<file path="config.mk">
export PLATFORM = ihp-sg13g2
export DESIGN_NAME = multi_rail_monitor_flat
export DESIGN_NICKNAME = d
export VERILOG_FILES = /design/src/rtl/pmic_pkg.sv /design/src/rtl/multi_rail_monitor_if.sv /design/src/rtl/rail_channel.sv /design/src/rtl/multi_rail_monitor.sv /design/src/flat_wrapper.sv
export SDC_FILE = /design/constraint.sdc
export NUM_CORES = 1
export LEC_CHECK = 0
export BUFFER_PORTS_ARGS = -buffer_cell sg13g2_buf_2
export CAP_MARGIN = 30
export CORE_MARGIN = 30
export CORE_UTILIZATION = 50
export CTS_CLUSTER_SIZE = 6
export DETAILED_ROUTE_END_ITERATION = 7
export PLACE_DENSITY = 0.78
export SYNTH_ARGS = -nofsm -noshare
export SYNTH_HDL_FRONTEND = slang
export SYNTH_SLANG_ARGS = --single-unit
export TNS_END_PERCENT = 1
</file>
<file path="constraint.sdc">
create_clock -name i_clk -period 1.5 [get_ports i_clk]
set_input_delay 0.075 -clock i_clk [delete_from_list [all_inputs] [get_ports i_clk]]
set_output_delay 0.075 -clock i_clk [all_outputs]
set_load 0.03 [all_outputs]
</file>
<file path="src/rtl/pmic_pkg.sv">
// Shared types and sizing helpers for the PMIC rail supervisor.
package pmic_pkg;

    typedef enum logic [2:0] {
        RAIL_OFF,
        RAIL_STARTING,
        RAIL_GOOD,
        RAIL_VFAULT,
        RAIL_IFAULT,
        RAIL_TFAULT
    } railState_t;

    // Wide enough that every counter can hold its largest threshold without wrapping.
    function automatic int counterWidth(input int a, input int b, input int c);
        int m;
        m = a;
        if (b > m) m = b;
        if (c > m) m = c;
        return $clog2(m + 1);
    endfunction

    function automatic int idxWidth(input int n);
        return (n > 1) ? $clog2(n) : 1;
    endfunction

    function automatic logic isFault(input railState_t s);
        return (s == RAIL_VFAULT) || (s == RAIL_IFAULT) || (s == RAIL_TFAULT);
    endfunction

endpackage

</file>
<file path="src/rtl/multi_rail_monitor_if.sv">
// Sequencer-facing bundle of the rail supervisor: enables and comparator inputs in, status out.
interface multi_rail_monitor_if #(
    parameter int N_RAILS = 4
);
    localparam int IDX_W = pmic_pkg::idxWidth(N_RAILS);

    logic [N_RAILS-1:0] i_enable;
    logic [N_RAILS-1:0] i_voltageGood;
    logic [N_RAILS-1:0] i_currentGood;
    logic               i_clearFaults;

    logic [N_RAILS-1:0] o_railGood;
    logic [N_RAILS-1:0] o_voltageFault;
    logic [N_RAILS-1:0] o_currentFault;
    logic [N_RAILS-1:0] o_timeoutFault;
    logic               o_allGood;
    logic               o_anyFault;
    logic               o_firstFaultValid;
    logic [IDX_W-1:0]   o_firstFaultIdx;

    modport master (
        output i_enable, i_voltageGood, i_currentGood, i_clearFaults,
        input  o_railGood, o_voltageFault, o_currentFault, o_timeoutFault,
               o_allGood, o_anyFault, o_firstFaultValid, o_firstFaultIdx
    );

    modport slave (
        input  i_enable, i_voltageGood, i_currentGood, i_clearFaults,
        output o_railGood, o_voltageFault, o_currentFault, o_timeoutFault,
               o_allGood, o_anyFault, o_firstFaultValid, o_firstFaultIdx
    );

endinterface

</file>
<file path="src/rtl/rail_channel.sv">
// One rail's supervisor FSM: startup qualification, debounced error detection and latched faults.
module rail_channel
    import pmic_pkg::*;
#(
    parameter int STARTUP_DELAY   = 1000,
    parameter int ERROR_DELAY     = 100,
    parameter int STARTUP_TIMEOUT = 4000
) (
    input  logic       i_clk,
    input  logic       i_resetN,
    input  logic       i_enable,
    input  logic       i_voltageGood,
    input  logic       i_currentGood,
    input  logic       i_clearFaults,
    output railState_t o_nextState,
    output logic       o_faultEntry,
    output logic       o_railGood,
    output logic       o_voltageFault,
    output logic       o_currentFault,
    output logic       o_timeoutFault
);

    localparam int CNT_W = counterWidth(STARTUP_TIMEOUT, STARTUP_DELAY, ERROR_DELAY);
    localparam logic [CNT_W-1:0] CNT_MAX      = '1;
    localparam logic [CNT_W-1:0] STAB_LAST    = CNT_W'(STARTUP_DELAY - 1);
    localparam logic [CNT_W-1:0] TIMEOUT_LAST = CNT_W'(STARTUP_TIMEOUT - 1);
    localparam logic [CNT_W-1:0] ERROR_LAST   = CNT_W'(ERROR_DELAY - 1);

    railState_t       state;
    railState_t       nextState;
    logic [CNT_W-1:0] stabCnt;
    logic [CNT_W-1:0] timeoutCnt;
    logic [CNT_W-1:0] vErrCnt;
    logic [CNT_W-1:0] iErrCnt;
    logic             bothGood;

    assign bothGood = i_voltageGood & i_currentGood;

    function automatic logic [CNT_W-1:0] satInc(input logic [CNT_W-1:0] v);
        return (v == CNT_MAX) ? v : v + 1'b1;
    endfunction

    // Losing the enable beats every other transition; voltage beats current when both trip together.
    always_comb begin
        nextState = state;
        case (state)
            RAIL_OFF: begin
                if (i_enable) nextState = RAIL_STARTING;
            end
            RAIL_STARTING: begin
                if (!i_enable)                              nextState = RAIL_OFF;
                else if (bothGood && stabCnt == STAB_LAST)  nextState = RAIL_GOOD;
                else if (timeoutCnt == TIMEOUT_LAST)        nextState = RAIL_TFAULT;
            end
            RAIL_GOOD: begin
                if (!i_enable)                                  nextState = RAIL_OFF;
                else if (!i_voltageGood && vErrCnt == ERROR_LAST) nextState = RAIL_VFAULT;
                else if (!i_currentGood && iErrCnt == ERROR_LAST) nextState = RAIL_IFAULT;
            end
            RAIL_VFAULT, RAIL_IFAULT, RAIL_TFAULT: begin
                if (i_clearFaults) nextState = RAIL_OFF;
            end
            default: nextState = RAIL_OFF;
        endcase
    end

    assign o_nextState  = nextState;
    assign o_faultEntry = isFault(nextState) && !isFault(state);

    // Outputs decode the next state so they change on the same edge as the state itself.
    always_ff @(posedge i_clk or negedge i_resetN) begin
        if (!i_resetN) begin
            state          <= RAIL_OFF;
            stabCnt        <= '0;
            timeoutCnt     <= '0;
            vErrCnt        <= '0;
            iErrCnt        <= '0;
            o_railGood     <= 1'b0;
            o_voltageFault <= 1'b0;
            o_currentFault <= 1'b0;
            o_timeoutFault <= 1'b0;
        end else begin
            state          <= nextState;
            o_railGood     <= (nextState == RAIL_GOOD);
            o_voltageFault <= (nextState == RAIL_VFAULT);
            o_currentFault <= (nextState == RAIL_IFAULT);
            o_timeoutFault <= (nextState == RAIL_TFAULT);
            if (nextState != state) begin
                stabCnt    <= '0;
                timeoutCnt <= '0;
                vErrCnt    <= '0;
                iErrCnt    <= '0;
            end else begin
                stabCnt    <= (state == RAIL_STARTING && bothGood) ? satInc(stabCnt) : '0;
                timeoutCnt <= (state == RAIL_STARTING) ? satInc(timeoutCnt) : '0;
                vErrCnt    <= (state == RAIL_GOOD && !i_voltageGood) ? satInc(vErrCnt) : '0;
                iErrCnt    <= (state == RAIL_GOOD && !i_currentGood) ? satInc(iErrCnt) : '0;
            end
        end
    end

endmodule

</file>
<file path="src/rtl/multi_rail_monitor.sv">
// Supervisor for N_RAILS PMIC rails: per-rail channels plus aggregate flags and first-fault capture.
module multi_rail_monitor
    import pmic_pkg::*;
#(
    parameter int N_RAILS         = 4,
    parameter int STARTUP_DELAY   = 1000,
    parameter int ERROR_DELAY     = 100,
    parameter int STARTUP_TIMEOUT = 4000
) (
    input  logic                 i_clk,
    input  logic                 i_resetN,
    multi_rail_monitor_if.slave  bus
);

    localparam int IDX_W = idxWidth(N_RAILS);

    if (N_RAILS < 1 || N_RAILS > 16) begin : gBadRails
        $error("multi_rail_monitor: N_RAILS must be within 1..16");
    end
    if (STARTUP_DELAY < 1) begin : gBadStartup
        $error("multi_rail_monitor: STARTUP_DELAY must be at least 1");
    end
    if (ERROR_DELAY < 1) begin : gBadError
        $error("multi_rail_monitor: ERROR_DELAY must be at least 1");
    end
    if (STARTUP_TIMEOUT <= STARTUP_DELAY) begin : gBadTimeout
        $error("multi_rail_monitor: STARTUP_TIMEOUT must exceed STARTUP_DELAY");
    end

    railState_t         nextState [N_RAILS];
    logic [N_RAILS-1:0] nextGood;
    logic [N_RAILS-1:0] nextFault;
    logic [N_RAILS-1:0] faultEntry;
    logic [N_RAILS-1:0] railGood;
    logic [N_RAILS-1:0] voltageFault;
    logic [N_RAILS-1:0] currentFault;
    logic [N_RAILS-1:0] timeoutFault;
    logic [IDX_W-1:0]   entryIdx;
    logic               allGood;
    logic               anyFault;
    logic               firstFaultValid;
    logic [IDX_W-1:0]   firstFaultIdx;

    for (genvar n = 0; n < N_RAILS; n++) begin : gRail
        rail_channel #(
            .STARTUP_DELAY   (STARTUP_DELAY),
            .ERROR_DELAY     (ERROR_DELAY),
            .STARTUP_TIMEOUT (STARTUP_TIMEOUT)
        ) uChannel (
            .i_clk          (i_clk),
            .i_resetN       (i_resetN),
            .i_enable       (bus.i_enable[n]),
            .i_voltageGood  (bus.i_voltageGood[n]),
            .i_currentGood  (bus.i_currentGood[n]),
            .i_clearFaults  (bus.i_clearFaults),
            .o_nextState    (nextState[n]),
            .o_faultEntry   (faultEntry[n]),
            .o_railGood     (railGood[n]),
            .o_voltageFault (voltageFault[n]),
            .o_currentFault (currentFault[n]),
            .o_timeoutFault (timeoutFault[n])
        );

        assign nextGood[n]  = (nextState[n] == RAIL_GOOD);
        assign nextFault[n] = isFault(nextState[n]);
    end

    // Scanning downward leaves the lowest-numbered newly faulting rail.
    always_comb begin
        entryIdx = '0;
        for (int n = N_RAILS - 1; n >= 0; n--) begin
            if (faultEntry[n]) entryIdx = IDX_W'(n);
        end
    end

    // A fault arriving with a clear is captured, since the clear frees the slot on that edge.
    always_ff @(posedge i_clk or negedge i_resetN) begin
        if (!i_resetN) begin
            allGood         <= 1'b0;
            anyFault        <= 1'b0;
            firstFaultValid <= 1'b0;
            firstFaultIdx   <= '0;
        end else begin
            allGood  <= &nextGood;
            anyFault <= |nextFault;
            if (|faultEntry && (!firstFaultValid || bus.i_clearFaults)) begin
                firstFaultValid <= 1'b1;
                firstFaultIdx   <= entryIdx;
            end else if (bus.i_clearFaults) begin
                firstFaultValid <= 1'b0;
                firstFaultIdx   <= '0;
            end
        end
    end

    assign bus.o_railGood        = railGood;
    assign bus.o_voltageFault    = voltageFault;
    assign bus.o_currentFault    = currentFault;
    assign bus.o_timeoutFault    = timeoutFault;
    assign bus.o_allGood         = allGood;
    assign bus.o_anyFault        = anyFault;
    assign bus.o_firstFaultValid = firstFaultValid;
    assign bus.o_firstFaultIdx   = firstFaultIdx;

endmodule

</file>
<file path="src/flat_wrapper.sv">
// flat-port wrapper written by rule: the top's interface ports become plain ports
module multi_rail_monitor_flat import pmic_pkg::*;
#(
    parameter int N_RAILS         = 4,
    parameter int STARTUP_DELAY   = 1000,
    parameter int ERROR_DELAY     = 100,
    parameter int STARTUP_TIMEOUT = 4000
)
  (i_clk, i_resetN, bus_i_enable, bus_i_voltageGood, bus_i_currentGood, bus_i_clearFaults, bus_o_railGood, bus_o_voltageFault, bus_o_currentFault, bus_o_timeoutFault, bus_o_allGood, bus_o_anyFault, bus_o_firstFaultValid, bus_o_firstFaultIdx);
  multi_rail_monitor_if #(.N_RAILS(N_RAILS)) bus_i ();
  input  logic i_clk;
  input  logic i_resetN;
  input wire logic [$bits(bus_i.i_enable)-1:0] bus_i_enable;
  input wire logic [$bits(bus_i.i_voltageGood)-1:0] bus_i_voltageGood;
  input wire logic [$bits(bus_i.i_currentGood)-1:0] bus_i_currentGood;
  input wire logic [$bits(bus_i.i_clearFaults)-1:0] bus_i_clearFaults;
  output wire logic [$bits(bus_i.o_railGood)-1:0] bus_o_railGood;
  output wire logic [$bits(bus_i.o_voltageFault)-1:0] bus_o_voltageFault;
  output wire logic [$bits(bus_i.o_currentFault)-1:0] bus_o_currentFault;
  output wire logic [$bits(bus_i.o_timeoutFault)-1:0] bus_o_timeoutFault;
  output wire logic [$bits(bus_i.o_allGood)-1:0] bus_o_allGood;
  output wire logic [$bits(bus_i.o_anyFault)-1:0] bus_o_anyFault;
  output wire logic [$bits(bus_i.o_firstFaultValid)-1:0] bus_o_firstFaultValid;
  output wire logic [$bits(bus_i.o_firstFaultIdx)-1:0] bus_o_firstFaultIdx;
  assign bus_i.i_enable = bus_i_enable;
  assign bus_i.i_voltageGood = bus_i_voltageGood;
  assign bus_i.i_currentGood = bus_i_currentGood;
  assign bus_i.i_clearFaults = bus_i_clearFaults;
  assign bus_o_railGood = bus_i.o_railGood;
  assign bus_o_voltageFault = bus_i.o_voltageFault;
  assign bus_o_currentFault = bus_i.o_currentFault;
  assign bus_o_timeoutFault = bus_i.o_timeoutFault;
  assign bus_o_allGood = bus_i.o_allGood;
  assign bus_o_anyFault = bus_i.o_anyFault;
  assign bus_o_firstFaultValid = bus_i.o_firstFaultValid;
  assign bus_o_firstFaultIdx = bus_i.o_firstFaultIdx;
  multi_rail_monitor #(.N_RAILS(N_RAILS), .STARTUP_DELAY(STARTUP_DELAY), .ERROR_DELAY(ERROR_DELAY), .STARTUP_TIMEOUT(STARTUP_TIMEOUT)) u_core (.i_clk(i_clk), .i_resetN(i_resetN), .bus(bus_i));
endmodule
</file>
After elaboration in Yosys (flattened, before gate mapping) --
Cells that the tools add are included.
Storage, ports and cells: flip-flop bits (word level) 225, bits of input ports 15
Cells by class: add/subtract/negate cells 16, equality and inequality tests 88, mux-type cells 92, bitwise gates (word level) 4, reduce and logical (&&, ||, !) cells 71
Operators with widths (count):
- $mux W12 | 48
- $eq A12 B12 Y1 const B | 20
- $add A12 B1 Y12 const B | 16
- $eq A12 B7 Y1 const B | 8
- $mux W3 | 32
- $eq A12 B10 Y1 const B | 4
- $eq A3 B2 Y1 const B | 16
- $eq A3 B3 Y1 const B | 16
- $ne A3 B3 Y1 const B | 16
- $pmux W3 S4 | 4
- $logic_and A1 B1 Y1 | 29
- $logic_or A1 B1 Y1 | 17
- $logic_not A1 Y1 | 13
- $eq A3 B1 Y1 const B | 4
- $logic_not A3 Y1 | 4
- $mux W2 | 6
- $ne A3 B3 Y1 | 4
- $reduce_or A3 Y1 | 4
- $reduce_or A4 Y1 | 2
- $and A1 B1 Y1 | 4
- $reduce_and A4 Y1 | 1
- $mux W1 | 2
- $reduce_bool A2 Y1 | 1

Logic depth before layout (Yosys ltp) --
depth in word-level cells 15, mapped depth 12, mapped depth without buffers 8

Cells and area by module --
A second synthesis with hierarchy kept.
Second synthesis, totals: cell total of the unflattened synthesis 1380, area, all modules 22904.8 um2
By module, submodules not included:
- rail_channel | instances 4, cells an instance 336, area an instance 5593.8 um2, sequential area each 2694.4 um2
- multi_rail_monitor | instances 1, cells an instance 36, area an instance 529.7 um2, sequential area each 244.9 um2

Least setup slack after synthesis --
Ideal clock, no wire load.
kind register to register, start point register u_core.gRail[1].uChannel.stabCnt[1], end point register u_core.gRail[1].uChannel.stabCnt[0], library setup time 0.122 ns, arrival time 1.469 ns, required time 1.378 ns, slack -0.091 ns, cell stages (with the launch flop) 12, cells stage by stage dfrbpq_1 -> nand4_1 -> or4_1 -> and4_2 -> a21o_1 -> nand3b_1 -> or3_1 -> buf_1 -> or2_1 -> buf_2 -> buf_4 -> nor2_1
On the way: word-level cells in the longest chain between the ends 7
RTL lines:
- from (decl) | RTL line rail_channel.sv:31 | logic [CNT_W-1:0] stabCnt;
- from (signal assigned) | RTL line rail_channel.sv:94 | stabCnt <= (state == RAIL_STARTING && bothGood) ? satInc(stabCnt) : '0;
- $eq A12 B10 Y1 | RTL line rail_channel.sv:52 | else if (bothGood && stabCnt == STAB_LAST) nextState = RAIL_GOOD;
- $logic_and A1 B1 Y1 | RTL line rail_channel.sv:52
- $mux W3 | RTL line rail_channel.sv:52
- $mux W3 | RTL line rail_channel.sv:51 | if (!i_enable) nextState = RAIL_OFF;
- $pmux W3 S4 | RTL line rail_channel.sv:46 | case (state)
- $ne A3 B3 Y1 | RTL line rail_channel.sv:88 | if (nextState != state) begin
- $ne A3 B3 Y1 (no source line) or $mux W12 (tied branches)
Parallel ways exist; a longest one is shown, timed or not. A chain may end at the register's enable or synchronous reset.

Final worst setup path --
start point register u_core.gRail[1].uChannel.stabCnt[1], end point register u_core.firstFaultIdx[0] (netlist: u_core.bus.o_firstFaultIdx[0])
On the way: word-level cells in the longest chain between the ends 12
RTL lines:
- $eq A12 B10 Y1 (*) | RTL line rail_channel.sv:52
- $logic_and A1 B1 Y1 (*) | RTL line rail_channel.sv:52
- $mux W3 (*) | RTL line rail_channel.sv:52
- $mux W3 (*) | RTL line rail_channel.sv:51
- $pmux W3 S4 (*) | RTL line rail_channel.sv:46
- $eq A3 B2 Y1 or $eq A3 B3 Y1 (tied branches) | RTL line pmic_pkg.sv:27 | return (s == RAIL_VFAULT) || (s == RAIL_IFAULT) || (s == RAIL_TFAULT);
- $logic_or A1 B1 Y1 | RTL line pmic_pkg.sv:27
- $logic_or A1 B1 Y1 (*) | RTL line pmic_pkg.sv:27
- $logic_and A1 B1 Y1 (*) | RTL line rail_channel.sv:68 | assign o_faultEntry = isFault(nextState) && !isFault(state);
- $mux W2 or $reduce_or A4 Y1 (tied branches) | RTL line multi_rail_monitor.sv:72, multi_rail_monitor.sv:86
- $mux W2 or $logic_and A1 B1 Y1 (tied branches) | RTL line multi_rail_monitor.sv:72, multi_rail_monitor.sv:86
- $mux W2 or $reduce_bool A2 Y1 (tied branches)
- to (signal assigned) | RTL line multi_rail_monitor.sv:88 | firstFaultIdx <= entryIdx;
- to (decl) | RTL line multi_rail_monitor.sv:42 | logic [IDX_W-1:0] firstFaultIdx;
Every way passes the cells marked *; elsewhere a longest branch is shown, timed or not.

==> flow_metrics.tcl <==
set metrics [dict create \
    cell_repeated_most_along_the_worst_path "sg13g2_o21ai_1" \
    seqPwrFrac_pct 55.6 \
    grt_remaining_overflow 0 \
    hold_path.class "in2reg" \
    drc_errors 0 \
    cts_made_buffers 47 \
    final_design_area_no_fill_mm2 0.0241 \
    synthesis.area_per_instance_um2 16.9 \
    power.density_mw_per_mm2 609 \
    yosysWarnings 1 \
    finalHoldViolCount 0 \
    synth_seq_cells 225 \
    share_comb_of_total_power_pct 1.9 \
    setup.reg_to_reg.worst_slack_ns -0.16 \
    tritoncts_clock_tree "built" \
    detailroute.via_count 8848 \
    start_util_pct 50.5 \
    antennaDiodeCount 0 \
    static_leakage_power_nw 1160 \
    synth_compound_area_share_pct 5.23 \
    p_int_w 0.0126 \
    grt_first_pass_wirelength_um 53600 \
    fp.dieArea_mm2 0.0685 \
    placedInstanceArea_mm2 0.0218 \
    syn-cell-area_mm2 0.0204 \
    cp-end-kind "flip-flop" \
    top_level_ports 36 \
    report.final.setup_viol 63 \
    slew_limit_fails 0 \
    max_slew_margin_pct 88.0 \
    total_switching_power_w 0.00210 \
    nets 1461 \
    clock-skew-final_ns 0.00886 \
    synthesis.instances 1208 \
    peak_freq_mhz 601 \
    synthDistinctLibCells 32 \
    placementRows 53 \
    detail_route.first_pass.iterations 4 \
    critical_path.startpoint "u_core.gRail[1].uChannel.stabCnt[1]" \
    number_of_max_fanout_violations_in_the_final_report 0 \
    dominantRegCellSynth "sg13g2_dfrbpq_1" \
    place.gp.congestion 0.474 \
    hold_buffers 0 \
    vdd.ir_drop.worst_mv 33.2 \
    status "finished with violations" \
    crit_required_ns 1.67 \
    tap_cells 0 \
    share_clk_of_total_power_pct 42.4 \
    maxCapViolations 0 \
    clock_latency_on_the_worst_skew_pair_ns 0.30 \
    crit_slowest_cell "sg13g2_or4_1" \
    crit_path_cell_trace "nand4_1, or4_1, and4_2, a21o_1, buf_1, o21ai_1, nand3_1, mux2_1, o21ai_1" \
    cp_slowest_stage_delay_ns 0.27 \
    postLayoutCoreUtil_pct 59.9 \
    postLayoutSetupSlackWorst_ns -0.164 \
    chipWidth_um 262 \
    critPathTopFamily "simple AND/OR/NAND/NOR gates" \
    n_fill_cell 2004 \
    worst_hold_startpoint "bus_i_currentGood[2]" \
    synth_xor_xnor_area_share_pct 8.27 \
    die_height_um 262 \
    main_combinational_cell_family_by_area_after_synthesis "simple AND/OR/NAND/NOR gates" \
    yosys.area_share.simple_pct 27.6 \
    post_synthesis_net_count 1223 \
    drt_first_iter_violations 472 \
    setup_cp_type "reg2reg" \
    timing_worst_slew_pin_value_ns 0.301 \
    critical_path_buf_inv_count 1 \
    buffer_ports.inserted 35 \
    cts_root_buffer "sg13g2_buf_8" \
    worst-endpoint-arrival_ns 1.84 \
    antenna_found_initial 0 \
    clock_tree.htree_level_count 3 \
    final_period_minus_worst_setup_slack_ns 1.66 \
    crit-reg2reg-launch "u_core.gRail[1].uChannel.stabCnt[1]" \
    wl_per_cell_um 23.0 \
    synth.mux.area_fraction_pct 0.267 \
    power.share.switching_pct 14.3 \
    synth_seq_area_share_pct 54.1 \
    rsz0062_at_grt "yes" \
    syn_to_final_growth_pct 18.6 \
    cts.path.max_buffers 3 \
    detail-route-antenna-nets 0 \
    overall_routing_resource_usage_pct 6.30 \
    post_cts_clock_slew_at_the_launch_and_capture_registers_of_the_worst_setup_and_hold_paths_ns 0.02 \
    final_critical_path_share_of_the_clock_period_pct 111 \
    crit_path_max_fanout 4 \
    worst_setup_path_start_kind "flip-flop" \
    drive_gt1_share_pct 10.9 \
    failed_checks "negative setup slack" \
    core_area_mm2 0.0403 \
    viasPerCell 6.11 \
    clock_sinks 225 \
    grt_max_degree 9 \
    first_global_vias 8924 \
    place.detailed.hpwl_um 24500 \
    detail_route.wirelength_um 33300 \
]
==> sequential cells by signal (all words and copies together), names as in the netlist <==
| signal | flops |
|---|---|
| u_core.gRail.uChannel.iErrCnt | 48 |
| u_core.gRail.uChannel.stabCnt | 48 |
| u_core.gRail.uChannel.timeoutCnt | 48 |
| u_core.gRail.uChannel.vErrCnt | 48 |
| u_core.gRail.uChannel.state | 12 |
| u_core.gRail.uChannel.o_currentFault | 4 |
| u_core.gRail.uChannel.o_railGood | 4 |
| u_core.gRail.uChannel.o_timeoutFault | 4 |
| u_core.gRail.uChannel.o_voltageFault | 4 |
| u_core.bus.o_firstFaultIdx | 2 |
| u_core.bus.o_allGood | 1 |
| u_core.bus.o_anyFault | 1 |
| u_core.bus.o_firstFaultValid | 1 |
==> what timing repair did <==
| action | CTS | global route |
|---|---|---|
| setup buffers | 0 | 6 |
| gates cloned | 0 | 0 |
| pin swaps | 13 | 25 |
| gates resized for setup | 8 | 39 |
| hold endpoints to repair | 0 | 0 |
| setup endpoints to repair | 113 | 169 |
==> synth_stat cells, drive strengths merged, types with 25 or more instances <==
master / n / share of area (%)
a21oi: 62 / 2.8
and2: 29 / 1.3
buf: 78 / 3.2
dfrbpq: 225 / 54
inv: 49 / 1.3
nand2: 83 / 3.0
nand2b: 27 / 1.2
nand3: 53 / 2.4
nand4: 39 / 2.1
nor2: 205 / 7.3
nor2b: 34 / 1.5
nor3: 44 / 2.0
nor4: 25 / 1.5
o21ai: 36 / 1.6
xnor2: 50 / 3.6
xor2: 66 / 4.7
==> path summary, 6_finish.rpt <==
path	end	cells after the start
hold / removal	u_core.gRail[2].uChannel.iErrCnt[9]	3
setup / recovery	u_core.bus.o_firstFaultIdx[0]	9
setup reg to reg	u_core.bus.o_firstFaultIdx[0]	9
min in group asynchronous	u_core.gRail[0].uChannel.iErrCnt[5]	2
hold reg to reg	u_core.gRail[1].uChannel.timeoutCnt[11]	2
max in group asynchronous	u_core.gRail[2].uChannel.o_voltageFault	4
==> cells by family (layout without fill, tap and decap cells) <==
group,count (synthesis),in the layout
and+or+nand+nor,625,625
buffers and inverters,127,366
DFF,225,225
xor gates and xnor gates,116,116
AOI/OAI and AO/OA,112,112
muxes,3,3
==> power by group through the flow <==
stage	registers, W	clock network [W]	logic [W]
6_report	0.00818	0.00624	0.000285
5_1_grt	0.00818	0.00654	0.000315
4_1_cts	0.00818	0.00631	0.000280
3_5_place_dp	0.00824	0	0.000275
3_3_place_gp	0.00824	0	0.000268
2_1_floorplan	0.00824	0	0.000127
==> area by class of cell <==
class | count | area (um^2) | share of cell area, %
inverter | 49 | 270 | 1.12
clock buffer | 50 | 2050 | 8.49
sequential | 225 | 11000 | 45.7
multi-input combinational | 856 | 8560 | 35.5
timing repair buffer | 267 | 2230 | 9.23
==> worst register-to-register path: cells and delay by family (launching register included) <==
family	cells	stage delay [ns]
flops	1	0.18
mux	1	0.14
buf+inv	1	0.09
compound gates	3	0.42
simple gates	4	0.72
==> routing by layer <==
| layer | wire length [um] | GRT usage (%) | vias to the layer above |
|---|---|---|---|
| Metal1 | - | - | 4722 |
| Metal2 | 19300 | 16.9 | 3956 |
| Metal3 | 12900 | 8.91 | 170 |
| Metal4 | 1010 | 0.256 | 0 |
| Metal5 | 0 | 0 | - |
==> metrics by stage <==
stage	instances	worst slack (ns)	hold slack (ns)	TNS, ns	power (W)
2_1_floorplan	1208	-0.0805	0.172	-1.36	0.00837
3_3_place_gp	1391	-0.0602	0.284	-1.22	0.00851
3_5_place_dp	1391	-0.0917	0.290	-2.67	0.00852
4_1_cts	1441	-0.0885	0.00620	-2.38	0.0148
5_1_grt	1447	-0.282	0.0258	-17.86	0.0150
6_report	1447	-0.164	0.0326	-4.97	0.0147
==> placed cells by master, fill, tap and decap left out, types with 28 or more instances in the layout <==
cell type	instances
sg13g2_dfrbpq_1	219
sg13g2_buf_1	196
sg13g2_nor2_1	194
sg13g2_nand2_1	83
sg13g2_xor2_1	66
sg13g2_a21oi_1	60
sg13g2_nand3_1	53
sg13g2_buf_2	51
sg13g2_xnor2_1	50
sg13g2_inv_1	47
sg13g2_nor3_1	42
sg13g2_buf_16	40
sg13g2_nand4_1	39
sg13g2_o21ai_1	36
sg13g2_nor2b_1	33
sg13g2_and2_1	28
Power figures use the tool's default switching activity.
